--- src/rtl/processor_pkg.sv ---
// processor_pkg: shared widths, FSM states and grant encoding for the memory initiator.
package processor_pkg;
  localparam int DW = 18;
  localparam int AW = 13;
  localparam int DEPTH = 128;
  localparam int BOOT_WAIT = 2;
  localparam int CW = $clog2(BOOT_WAIT + 1);
  typedef enum logic [2:0] {ST_BOOT, ST_IDLE, ST_RD, ST_RWAIT, ST_WR, ST_RESP} state_t;
  typedef enum logic {GNT_IF, GNT_D} gnt_t;
  function automatic logic in_range(input logic [AW-1:0] a);
    return a < AW'(DEPTH);
  endfunction
endpackage

--- src/rtl/mem_initiator.sv ---
// mem_initiator: arbitrates fetch and data requests onto one registered-read memory channel.
module mem_initiator
  import processor_pkg::*;
(
  input  logic          clk,
  input  logic          rst,
  input  logic          if_req,
  input  logic [AW-1:0] if_addr,
  output logic [DW-1:0] if_rdata,
  output logic          if_done,
  input  logic          d_req,
  input  logic          d_we,
  input  logic [AW-1:0] d_addr,
  input  logic [DW-1:0] d_wdata,
  output logic [DW-1:0] d_rdata,
  output logic          d_done,
  output logic          err,
  output logic          busy,
  output logic          mem_re,
  output logic          mem_we,
  output logic [AW-1:0] mem_addr,
  output logic [DW-1:0] mem_wdata,
  input  logic [DW-1:0] mem_rdata
);
  state_t        r_state, w_ns;
  gnt_t          r_gnt, w_gnt;
  logic [CW-1:0] r_cnt;
  logic          r_if_wait;
  logic          w_start, w_oor, w_cap;
  logic [AW-1:0] w_addr;
  logic [DW-1:0] w_rd;
  // data wins unless a fetch already lost the previous contention
  assign w_gnt   = (r_state == ST_IDLE) ? ((d_req && !(if_req && r_if_wait)) ? GNT_D : GNT_IF) : r_gnt;
  assign w_addr  = (w_gnt == GNT_D) ? d_addr : if_addr;
  assign w_start = (r_state == ST_IDLE) && (d_req || if_req);
  assign w_oor   = !in_range(w_addr);
  assign w_cap   = (r_state == ST_RWAIT) || (w_start && w_oor);
  assign w_rd    = (r_state == ST_RWAIT) ? mem_rdata : '0;
  always_ff @(posedge clk or posedge rst)
    if (rst) begin
      r_state <= ST_BOOT;
      r_cnt   <= '0;
    end else begin
      r_state <= w_ns;
      r_cnt   <= (r_state == ST_BOOT) ? r_cnt + 1'b1 : '0;
    end
  always_comb begin
    w_ns = r_state;
    case (r_state)
      ST_BOOT:  w_ns = (r_cnt == CW'(BOOT_WAIT - 1)) ? ST_IDLE : ST_BOOT;
      ST_IDLE:  w_ns = !w_start ? ST_IDLE : w_oor ? ST_RESP : (w_gnt == GNT_D && d_we) ? ST_WR : ST_RD;
      ST_RD:    w_ns = ST_RWAIT;
      ST_RWAIT: w_ns = ST_RESP;
      ST_WR:    w_ns = ST_RESP;
      default:  w_ns = ST_IDLE;
    endcase
  end
  always_ff @(posedge clk or posedge rst)
    if (rst) begin
      r_gnt     <= GNT_IF;
      r_if_wait <= 1'b0;
      busy      <= 1'b1;
      mem_re    <= 1'b0;
      mem_we    <= 1'b0;
      mem_addr  <= '0;
      mem_wdata <= '0;
      if_rdata  <= '0;
      d_rdata   <= '0;
      if_done   <= 1'b0;
      d_done    <= 1'b0;
      err       <= 1'b0;
    end else begin
      busy    <= w_ns != ST_IDLE;
      mem_re  <= w_ns == ST_RD;
      mem_we  <= w_ns == ST_WR;
      if_done <= (w_ns == ST_RESP) && (w_gnt == GNT_IF);
      d_done  <= (w_ns == ST_RESP) && (w_gnt == GNT_D);
      err     <= w_start && w_oor;
      if (w_start) begin
        r_gnt     <= w_gnt;
        r_if_wait <= d_req && if_req && (w_gnt == GNT_D);
        if (!w_oor) mem_addr <= w_addr;
        if (w_ns == ST_WR) mem_wdata <= d_wdata;
      end
      if (w_cap) begin
        if (w_gnt == GNT_D) d_rdata <= w_rd;
        else if_rdata <= w_rd;
      end
    end
  assert property (@(posedge clk) disable iff (rst) !(mem_re && mem_we));
endmodule

--- config.mk ---
export PLATFORM = ihp-sg13g2
export DESIGN_NAME = mem_initiator
export DESIGN_NICKNAME = d
export VERILOG_FILES = /design/src/rtl/processor_pkg.sv /design/src/rtl/mem_initiator.sv
export SDC_FILE = /design/constraint.sdc
export NUM_CORES = 1
export LEC_CHECK = 0
export BUFFER_PORTS_ARGS = -buffer_cell sg13g2_buf_2
export CELL_PAD_IN_SITES_DETAIL_PLACEMENT = 1
export CELL_PAD_IN_SITES_GLOBAL_PLACEMENT = 1
export CORE_MARGIN = 24
export CORE_UTILIZATION = 30
export CTS_BUF_LIST = sg13g2_buf_16
export CTS_CLUSTER_DIAMETER = 120
export CTS_CLUSTER_SIZE = 8
export DETAILED_ROUTE_END_ITERATION = 7
export PLACE_DENSITY = 0.65
export SYNTH_ARGS = -nofsm -noshare
export SYNTH_HDL_FRONTEND = slang
export SYNTH_SLANG_ARGS = --single-unit
--- constraint.sdc ---
create_clock -name clk -period 2 [get_ports clk]
set_input_delay 0 -clock clk [delete_from_list [all_inputs] [get_ports clk]]
set_output_delay 0 -clock clk [all_outputs]
set_load 0.02 [all_outputs]
Word level (Yosys, flattened, before mapping)
Cells that the tools add are included.

$add $sub $neg: 1. $lt $le $gt $ge: 1. Eq/ne operators: 9. Multiplexer cells: 10. Bitwise logic cells: 1. Reduce and logical (&&, ||, !) cells: 19.

Operators by type and width (count): 2-to-1 mux 18 bit (1); < comparator 13 x 8 -> 1 bit (second input constant) (1); 2-to-1 mux 13 bit (1); case mux 3 bit (4 select lines) (1); equality test 3 x 2 -> 1 bit (second input constant) (3); equality test 3 bit (second input constant) (3); logical AND 1 bit (9); 2-to-1 mux 3 bit (3); AND reduction 2 bit (4); equality test 3 x 1 -> 1 bit (second input constant) (1); logical NOT 3 bit (1); 2-to-1 mux 1 bit (3); inequality test 3 x 1 -> 1 bit (second input constant) (1); adder 2 x 1 -> 2 bit (second input constant) (1); equality test 2 x 1 -> 1 bit (second input constant) (1); logical NOT 1 bit (2); logical OR 1 bit (2); 2-to-1 mux 2 bit (1); OR reduction 2 bit (1); inverter 1 bit (1).

Flip-flop bits (word level): 80. Input port bits: 67. Output and inout port bits: 73. Word-level logic and storage cells: 55.

Longest topological paths before layout
Gate-level depths: netlist of run 1.

Depth in word-level cells: 12. Mapped depth: 8. Mapped depth without buffers: 5.

Worst setup path before layout of run 1
Ideal clock, no wire load.

Path kind: reg-to-reg. From: register r_state[0]. To: register mem_wdata[10]. Library setup time: 119 ps. Data arrival time: 1173 ps. Setup slack: 708 ps. Cell stages (with the launch flop): 8. Period minus slack after synthesis: 1292 ps. Cell sequence: dfrbpq_1 > nor2b_2 > nand4_1 > mux2_2 > nand3_1 > buf_8 > buf_16 > mux2_1.

Longest elaborated chain between the ends: 9.

Ends and longest elaborated chain: from (decl) (RTL line mem_initiator.sv:25) `state_t r_state, w_ns;`; from (signal assigned) (RTL line mem_initiator.sv:44) `r_state <= w_ns;`; equality test 3 x 1 -> 1 bit (RTL line mem_initiator.sv:33, mem_initiator.sv:35, mem_initiator.sv:49); 2-to-1 mux 1 bit (RTL line mem_initiator.sv:33) `assign w_gnt = (r_state == ST_IDLE) ? ((d_req && !(if_req && r_if_wait)) ? GNT_D : GNT_IF) : r_gnt;`; 2-to-1 mux 13 bit or logical AND 1 bit (tied branches) (RTL line mem_initiator.sv:34, mem_initiator.sv:51); < comparator 13 x 8 -> 1 bit or 2-to-1 mux 3 bit (tied branches) (RTL line processor_pkg.sv:11, mem_initiator.sv:51); 2-to-1 mux 3 bit (2 in series) (RTL line mem_initiator.sv:51) `ST_IDLE: w_ns = !w_start ? ST_IDLE : w_oor ? ST_RESP : (w_gnt == GNT_D && d_we) ? ST_WR : ST_RD;`; case mux 3 bit (4 select lines) (RTL line mem_initiator.sv:49) `case (r_state)`; equality test 3 bit (RTL line mem_initiator.sv:83) `if (w_ns == ST_WR) mem_wdata <= d_wdata;`; AND reduction 2 bit (no source line) *; to (signal assigned) (RTL line mem_initiator.sv:83); to (decl) (RTL line mem_initiator.sv:22) `output logic [DW-1:0] mem_wdata,`.

Every way passes the cells marked *; elsewhere a longest branch is shown, timed or not. A chain may end at the register's enable or synchronous reset.

Worst setup path in the final report of run 1
From: register r_state[0]. To: register mem_wdata[13].

Same word-level chain as after synthesis.

==> results of run 1 <==
## final cells by class
class	count	area (µm²)	area share
Inverter	23	125	0.0143
Sequential cell	80	3920	0.448
Timing Repair Buffer	204	2070	0.237
Clock buffer	17	771	0.0882
Multi-Input combinational cell	162	1850	0.212
## critical path: cells and delay by family, from the launching register on
family | cells | cell delay, ns
DFF | 1 | 0.23
muxes | 2 | 0.45
and+or+nand+nor | 3 | 0.46
buffers and inverters | 2 | 0.45
## layer usage
metal	global-route usage	up-vias
Metal1	-	1413
Metal2	0.148	1209
Metal3	0.0919	16
Metal4	0	0
Metal5	0	-
## synth_stat cells
cell type and number:
nand3_1 1, dfrbpq_1 80, buf_16 1, nand2b_1 2, nor3_2 1, o21ai_1 22, mux2_1 32, nor2b_1 1
mux2_2 1, nor2b_2 1, buf_1 3, or3_1 2, or2_1 1, a22oi_1 1, buf_4 2, buf_8 2
buf_2 3, nand4_1 3, and3_1 1, nor2_2 1, or4_1 2, nor4_1 3, nor3_1 5, nand2_1 24
and2_1 27, a21o_1 20, nor2_1 7, and4_1 2, nand3b_1 1, xnor2_1 1, inv_1 23
## sequential cells by signal, summed over array words and instances, names as in the netlist
signal	count
mem_wdata	18
r_state	3
mem_re	1
if_done	1
if_rdata	18
err	1
d_rdata	18
r_gnt	1
r_if_wait	1
d_done	1
mem_addr	13
r_cnt	2
mem_we	1
busy	1
## stage by stage
stage	worst slack (ns)	hold WS, ns	util	power [mW]	cells
after floorplan	0.404	0.0956	-	2.80	276
after global placement	0.378	0.167	0.381	3.02	432
after detailed placement	0.274	0.173	0.381	3.03	432
after CTS	0.275	0.000418	0.452	4.83	486
after global routing	0.131	0.00890	0.452	4.94	486
final	0.287	0.0207	0.452	4.78	486
## how the worst min path moves through the flow
stage / start / to
floorplan: mem_rdata[0] / d_rdata[0]
global placement: mem_rdata[12] / d_rdata[12]
detailed placement: mem_rdata[5] / d_rdata[5]
CTS: d_req / r_if_wait
global route: d_req / r_if_wait
finish: d_req / r_if_wait
## kinds of logic after synthesis
family          synth area share
flops                      0.646
mux                       0.0990
simple gates               0.128
buf+inv                   0.0487
xor+xnor                 0.00239
compound gates            0.0765
## power by group
| part | internal (mW) | total [mW] | switching [mW] |
|---|---|---|---|
| sequential | 2.39 | 2.45 | 0.0544 |
| clock | 1.22 | 1.73 | 0.507 |
| combinational | 0.284 | 0.599 | 0.315 |
==> results.json, run 1 <==
{
  "crit_type": "register to register",
  "firstDrtPassIters": 4,
  "ant_nets": 0,
  "peakVddDrop_mv": 5.17,
  "port_buffers": 139,
  "viasPerCell": 5.43,
  "ys_top_cells_by_area": "dfrbpq_1 (65%), mux2_1 (9.6%), a21o_1 (4.2%)",
  "avgSynthCellArea_um2": 22.0,
  "grt_max_degree": 17,
  "p_leak_nw": 691,
  "htreeDepth": 4,
  "rows": 36,
  "critPathMostFrequentCell": "buf_1",
  "num-fill-cells": 1267,
  "critPathSlowestCell": "buf_1",
  "cts_tree": "built",
  "power_density_nw_per_um2": 546,
  "drt_iter0_drc": 110,
  "clock_sinks": 80,
  "fp.dieArea_um2": 36200,
  "io_pins": 140,
  "routabilityCongestion": 0.564,
  "highest_layer": "Metal4",
  "drt_wl_total_um": 15300,
  "r2r-end": "mem_wdata[13]",
  "drive_gt1_frac": 0.335,
  "grt-ovfl-total": 0,
  "die_w_um": 190,
  "yosysTopAreaCell": "dfrbpq_1",
  "syn_to_final_growth_pct": 44.1,
  "wl_metal2_um": 8450,
  "relSlewSlack": 0.799,
  "setup_tns_ns": 0,
  "synth_nets": 343,
  "dpl-instance-area_um2": 7370,
  "yosysWarnings": 1,
  "path_clk_slew_ns": 0.02,
  "cts_made_buffers": 17,
  "drv_fanout": 1,
  "rsz0062_at_grt": "false",
  "endpoint": "mem_wdata[13]",
  "violations": "max-fanout violations",
  "ys_ff_latch": 80,
  "wl_metal3_um": 6730,
  "fin_skew_ns": 0.00782,
  "syn_area_um2": 6070,
  "clk_latency_ns": 0.22,
  "die_h_um": 190,
  "cts_hold_buf": 37,
  "crit_chain": "nor2b_2 -> nand4_1 -> mux2_2 -> nand3_1 -> buf_1 -> buf_1 -> mux2_1",
  "whs_path_depth": 3,
  "post-route-min-period_ns": 1.71,
  "endpoint_kind": "register",
  "wire_per_inst_um": 31.4,
  "cts_resized": 0,
  "ff2ff_path_depth": 7,
  "antennaDiodeCount": 0,
  "initial_core_util": 0.314,
  "grt_use_total": 0.0585,
  "status": "complete, but fails checks",
  "cp_max_fo": 8,
  "timing.final.crit_share": 0.857,
  "critPathRequiredTime_ns": 2.09,
  "maxCapViolations": 0,
  "taps": 0,
  "finalSetupViolCount": 0,
  "clockBufferDepth": 2,
  "ys_seq_area_frac": 0.646,
  "cp-startpoint": "r_state[0]",
  "final_cell_mix": "buf_2 (142), dfrbpq_1 (80), dlygate4sd3_1 (37)",
  "slew_viol_final": 0,
  "start_kind": "register",
  "synthCells": 276,
  "hp-class": "input port to register",
  "synth_top_area_frac": 0.646,
  "cpPeakStageDelay_ns": 0.25,
  "final_common_cell": "buf_2",
  "coreArea_um2": 19300,
  "synth_cell_type_count": 31,
  "dp_hpwl_um": 11800,
  "final_hold_viol_count": 0,
  "wl_metal4_um": 96,
  "r2r_slack_ns": 0.29,
  "cts_setup_buffers": 0,
  "cts-root-buf": "buf_16",
  "grt_pass1_wl_um": 22900,
  "tightest_slew_ns": 0.503,
  "num_vias": 2638,
  "finish.instance_area_um2": 8740,
  "fmax_mhz": 584,
  "drc_errors": 0,
  "timing.rr.start": "r_state[0]",
  "arrival_ns": 1.80,
  "grt_pass1_vias": 3056,
  "antenna_found_initial": 0,
  "nNetsFinal": 555
}
Power figures use the tool's default switching activity.
==> run 2: changes to the inputs <==
==> constraint.sdc (replaced) <==
create_clock -name clk -period 1.95 [get_ports clk]
set_input_delay 0 -clock clk [delete_from_list [all_inputs] [get_ports clk]]
set_output_delay 0 -clock clk [all_outputs]
set_load 0.02 [all_outputs]
==> results.json, run 2 (synthesis results as in run 1) <==
{
  "status": "complete, but fails checks",
  "violations": "max-fanout violations",
  "timing.final.crit_share": 0.879,
  "num_vias": 2635,
  "final_util": 0.453,
  "coreArea_um2": 19300,
  "initial_core_util": 0.314,
  "crit_type": "register to register",
  "maxCapViolations": 0,
  "dpl-instance-area_um2": 7380,
  "final_hold_viol_count": 0,
  "cts_tree": "built",
  "relSlewSlack": 0.885,
  "drt_wl_total_um": 15500,
  "hp-class": "input port to register",
  "p_leak_nw": 690,
  "drc_errors": 0,
  "drt_iter0_drc": 143,
  "antenna_found_initial": 0,
  "routabilityCongestion": 0.558,
  "grt_pass1_wl_um": 23200,
  "grt-ovfl-total": 0,
  "final_common_cell": "buf_2",
  "wl_metal2_um": 8660,
  "power_density_nw_per_um2": 560,
  "cts-root-buf": "buf_16",
  "wire_per_inst_um": 31.7,
  "htreeDepth": 4,
  "grt_use_total": 0.0591,
  "final_cell_mix": "buf_2 (141), dfrbpq_1 (80), dlygate4sd3_1 (37)",
  "firstDrtPassIters": 4,
  "ant_nets": 0,
  "antennaDiodeCount": 0,
  "syn_to_final_growth_pct": 44.3,
  "die_w_um": 190,
  "dp_hpwl_um": 12000,
  "finalSetupViolCount": 0,
  "post-route-min-period_ns": 1.71,
  "fin_skew_ns": 0.00489,
  "wl_metal3_um": 6770,
  "worst_slack_ns": 0.236,
  "die_h_um": 190,
  "path_clk_slew_ns": 0.02,
  "clockBufferDepth": 2,
  "rsz0062_at_grt": "false",
  "tightest_slew_ns": 0.289,
  "rows": 36,
  "clk_latency_ns": 0.21,
  "endpoint_kind": "register",
  "largest_registers": "d_rdata (18), if_rdata (18), mem_wdata (18)",
  "finish.instance_area_um2": 8760,
  "viasPerCell": 5.40,
  "io_pins": 140,
  "cts_made_buffers": 17,
  "wl_metal4_um": 23,
  "critPathRequiredTime_ns": 2.04,
  "p_total_mw": 4.90,
  "peakVddDrop_mv": 4.00,
  "drv_fanout": 1,
  "setup_tns_ns": 0,
  "drive_gt1_frac": 0.332,
  "taps": 0,
  "highest_layer": "Metal4",
  "clock_sinks": 80,
  "dp_slack_ns": 0.217,
  "nNetsFinal": 557,
  "arrival_ns": 1.81,
  "start_kind": "register",
  "grt_max_degree": 17,
  "fp.dieArea_um2": 36200,
  "slew_viol_final": 0,
  "grt_pass1_vias": 3079,
  "fmax_mhz": 583,
  "cts_setup_buffers": 0,
  "cp_max_fo": 8,
  "port_buffers": 139
}
==> run 2: cell count changes in the layout (fill, tap and decap cells not counted) <==
| cell | delta |
|---|---|
| buf_2 | -1 |
| buf_1 | +3 |
==> run 2: area by class of cell <==
cell class | instances | area (µm²)
Clock buffer | 17 | 771
Fill cell | 1269 | 10600
Inverter | 23 | 125
Multi-Input combinational cell | 162 | 1850
Sequential cell | 80 | 3920
Timing Repair Buffer | 206 | 2090
==> run 2: path summary, 6_finish.rpt <==
kind | startpoint | end | slack (ns) | cells past startpoint
hold / removal | d_we | mem_re | 0.02 | 3
setup / recovery | r_state[0] | mem_wdata[15] | 0.24 | 7
min in group asynchronous | rst | mem_wdata[16] | 0.20 | 3
hold reg to reg | mem_addr[11] | mem_addr[11] | 0.27 | 1
max in group asynchronous | rst | d_rdata[13] | 1.19 | 5
setup reg to reg | r_state[0] | mem_wdata[15] | 0.24 | 7
==> run 2: what timing repair did <==
action / in CTS / in global routing
endpoints found under the hold margin: 38 / 0
gates resized for setup: 0 / 0
hold buffers: 37 / 0
==> run 2: per-stage QoR <==
step	cells	hold slack (ns)
2_1_floorplan	276	0.0956
3_3_place_gp	434	0.168
3_5_place_dp	434	0.174
5_1_grt	488	0.0187
4_1_cts	488	0.00600
6_report	488	0.0213
==> run 2: critical path, cell delays in order, from the launching register on <==
cell and delay (ns):
dfrbpq_1 0.24, nor2b_2 0.21, nand4_1 0.19, mux2_2 0.22, nand3_1 0.06, buf_1 0.19, buf_1 0.26, mux2_1 0.22
==> run 2: layer usage <==
| layer | vias up | global-route usage |
|---|---|---|
| Metal5 | - | 0 |
| Metal2 | 1202 | 0.152 |
| Metal4 | 0 | 0 |
| Metal1 | 1422 | - |
| Metal3 | 11 | 0.0911 |
==> run 2: power by group <==
| part | internal, mW | total (mW) | switching (mW) |
|---|---|---|---|
| Combinational | 0.296 | 0.616 | 0.321 |
| Sequential | 2.45 | 2.51 | 0.0593 |
| Clock | 1.26 | 1.77 | 0.519 |
| Total | 4.00 | 4.90 | 0.899 |
==> run 3: changes to the inputs <==
--- a/config.mk
+++ b/config.mk
@@ -6,15 +6,13 @@
 export NUM_CORES = 1
 export LEC_CHECK = 0
 export BUFFER_PORTS_ARGS = -buffer_cell sg13g2_buf_2
-export CELL_PAD_IN_SITES_DETAIL_PLACEMENT = 1
-export CELL_PAD_IN_SITES_GLOBAL_PLACEMENT = 1
 export CORE_MARGIN = 24
 export CORE_UTILIZATION = 30
 export CTS_BUF_LIST = sg13g2_buf_16
 export CTS_CLUSTER_DIAMETER = 120
 export CTS_CLUSTER_SIZE = 8
 export DETAILED_ROUTE_END_ITERATION = 7
-export PLACE_DENSITY = 0.65
+export PLACE_DENSITY = 0.54
 export SYNTH_ARGS = -nofsm -noshare
 export SYNTH_HDL_FRONTEND = slang
 export SYNTH_SLANG_ARGS = --single-unit
==> results.json, run 3 (synthesis results as in run 1) <==
{
  "cts-root-buf": "buf_16",
  "nNetsFinal": 554,
  "cts_setup_buffers": 0,
  "min_from": "d_we",
  "grt_max_degree": 17,
  "drt_wl_total_um": 14500,
  "final_cell_mix": "buf_2 (141), dfrbpq_1 (80), dlygate4sd3_1 (37)",
  "maxCapViolations": 0,
  "syn_to_final_growth_pct": 43.9,
  "clk_latency_ns": 0.22,
  "relSlewSlack": 0.885,
  "coreArea_um2": 19300,
  "initial_core_util": 0.314,
  "io_pins": 140,
  "fmax_mhz": 615,
  "fin_cells": 485,
  "drt_iter0_drc": 71,
  "drv_fanout": 1,
  "drc_errors": 0,
  "cp_max_fo": 7,
  "drive_gt1_frac": 0.334,
  "critPathRequiredTime_ns": 2.05,
  "routabilityCongestion": 0.553,
  "hp-class": "input port to register",
  "htreeDepth": 4,
  "multi_input_area_um2": 1850,
  "power_density_nw_per_um2": 559,
  "grt_pass1_vias": 2899,
  "ant_nets": 0,
  "violations": "max-fanout violations",
  "endpoint_kind": "register",
  "viasPerCell": 5.35,
  "dp_hpwl_um": 11400,
  "fp.dieArea_um2": 36200,
  "num_vias": 2596,
  "dp_cells": 431,
  "cts_made_buffers": 17,
  "seqCellArea_um2": 3920,
  "wire_per_inst_um": 29.9,
  "peakVddDrop_mv": 5.25,
  "grt_pass1_wl_um": 21600,
  "grt-ovfl-total": 0,
  "crit_type": "register to register",
  "timing.rr.start": "r_state[0]",
  "clock_sinks": 80,
  "clockBufferDepth": 2,
  "grt_use_total": 0.0547,
  "antennaDiodeCount": 0,
  "final_common_cell": "buf_2",
  "final_hold_viol_count": 0,
  "num-fill-cells": 1142,
  "post-route-min-period_ns": 1.63,
  "port_buffers": 139,
  "start_kind": "register",
  "rsz0062_at_grt": "false",
  "path_clk_slew_ns": 0.02,
  "cp-startpoint": "r_state[0]",
  "tightest_slew_ns": 0.289,
  "timing.final.crit_share": 0.834,
  "status": "complete, but fails checks",
  "antenna_found_initial": 0,
  "firstDrtPassIters": 4,
  "fin_skew_ns": 0.00984,
  "p_leak_nw": 731,
  "p_total_mw": 4.88,
  "holdWs_ns": 0.0182,
  "finalSetupViolCount": 0,
  "cts_tree": "built",
  "slew_viol_final": 0,
  "die_h_um": 190,
  "die_w_um": 190,
  "setup_tns_ns": 0,
  "taps": 0,
  "largest_registers": "d_rdata (18), if_rdata (18), mem_wdata (18)",
  "rows": 36,
  "arrival_ns": 1.72
}
==> run 3: repair_timing <==
item                      4_1_cts  5_1_grt
resized for setup               0        0
hold endpoints to repair       40        0
hold buffers                   37        0
==> run 3: worst paths after layout <==
path | end | slack (ns) | depth (start not counted)
min in group asynchronous | if_rdata[7] | 0.08 | 2
setup / recovery | mem_wdata[13] | 0.32 | 6
hold / removal | mem_re | 0.02 | 3
max in group asynchronous | d_rdata[14] | 1.32 | 5
hold reg to reg | mem_addr[9] | 0.27 | 1
setup reg to reg | mem_wdata[13] | 0.32 | 6
==> run 3: per-layer routing <==
metal   track usage  routed length (µm)
Metal2        0.136                8030
Metal3       0.0880                6350
Metal4            0                  97
Metal5            0                   0
==> run 3: layout make-up <==
cell class                      count  area share
Sequential cell                    80       0.449
Timing Repair Buffer              203       0.236
Multi-Input combinational cell    162       0.212
Clock buffer                       17      0.0883
Inverter                           23      0.0143
==> run 3: stage by stage <==
stage	area [µm²]	utilization	worst slack [ns]
finish	8730	0.452	0.324
detailed placement	7360	0.381	0.321
CTS	8730	0.452	0.320
global placement	7360	0.381	0.351
floorplan	6070	-	0.354
global route	8730	0.452	0.183
==> run 3: worst max-delay path, cell delays in order (launching register included) <==
cell and delay (ns):
dfrbpq_1 0.24, nor2b_2 0.20, nand4_1 0.20, mux2_2 0.21
nand3_1 0.27, buf_1 0.22, mux2_1 0.16
==> run 3: where the power goes <==
part	switching, mW	internal (mW)
clock network	0.512	1.25
registers	0.0589	2.45
logic	0.315	0.289
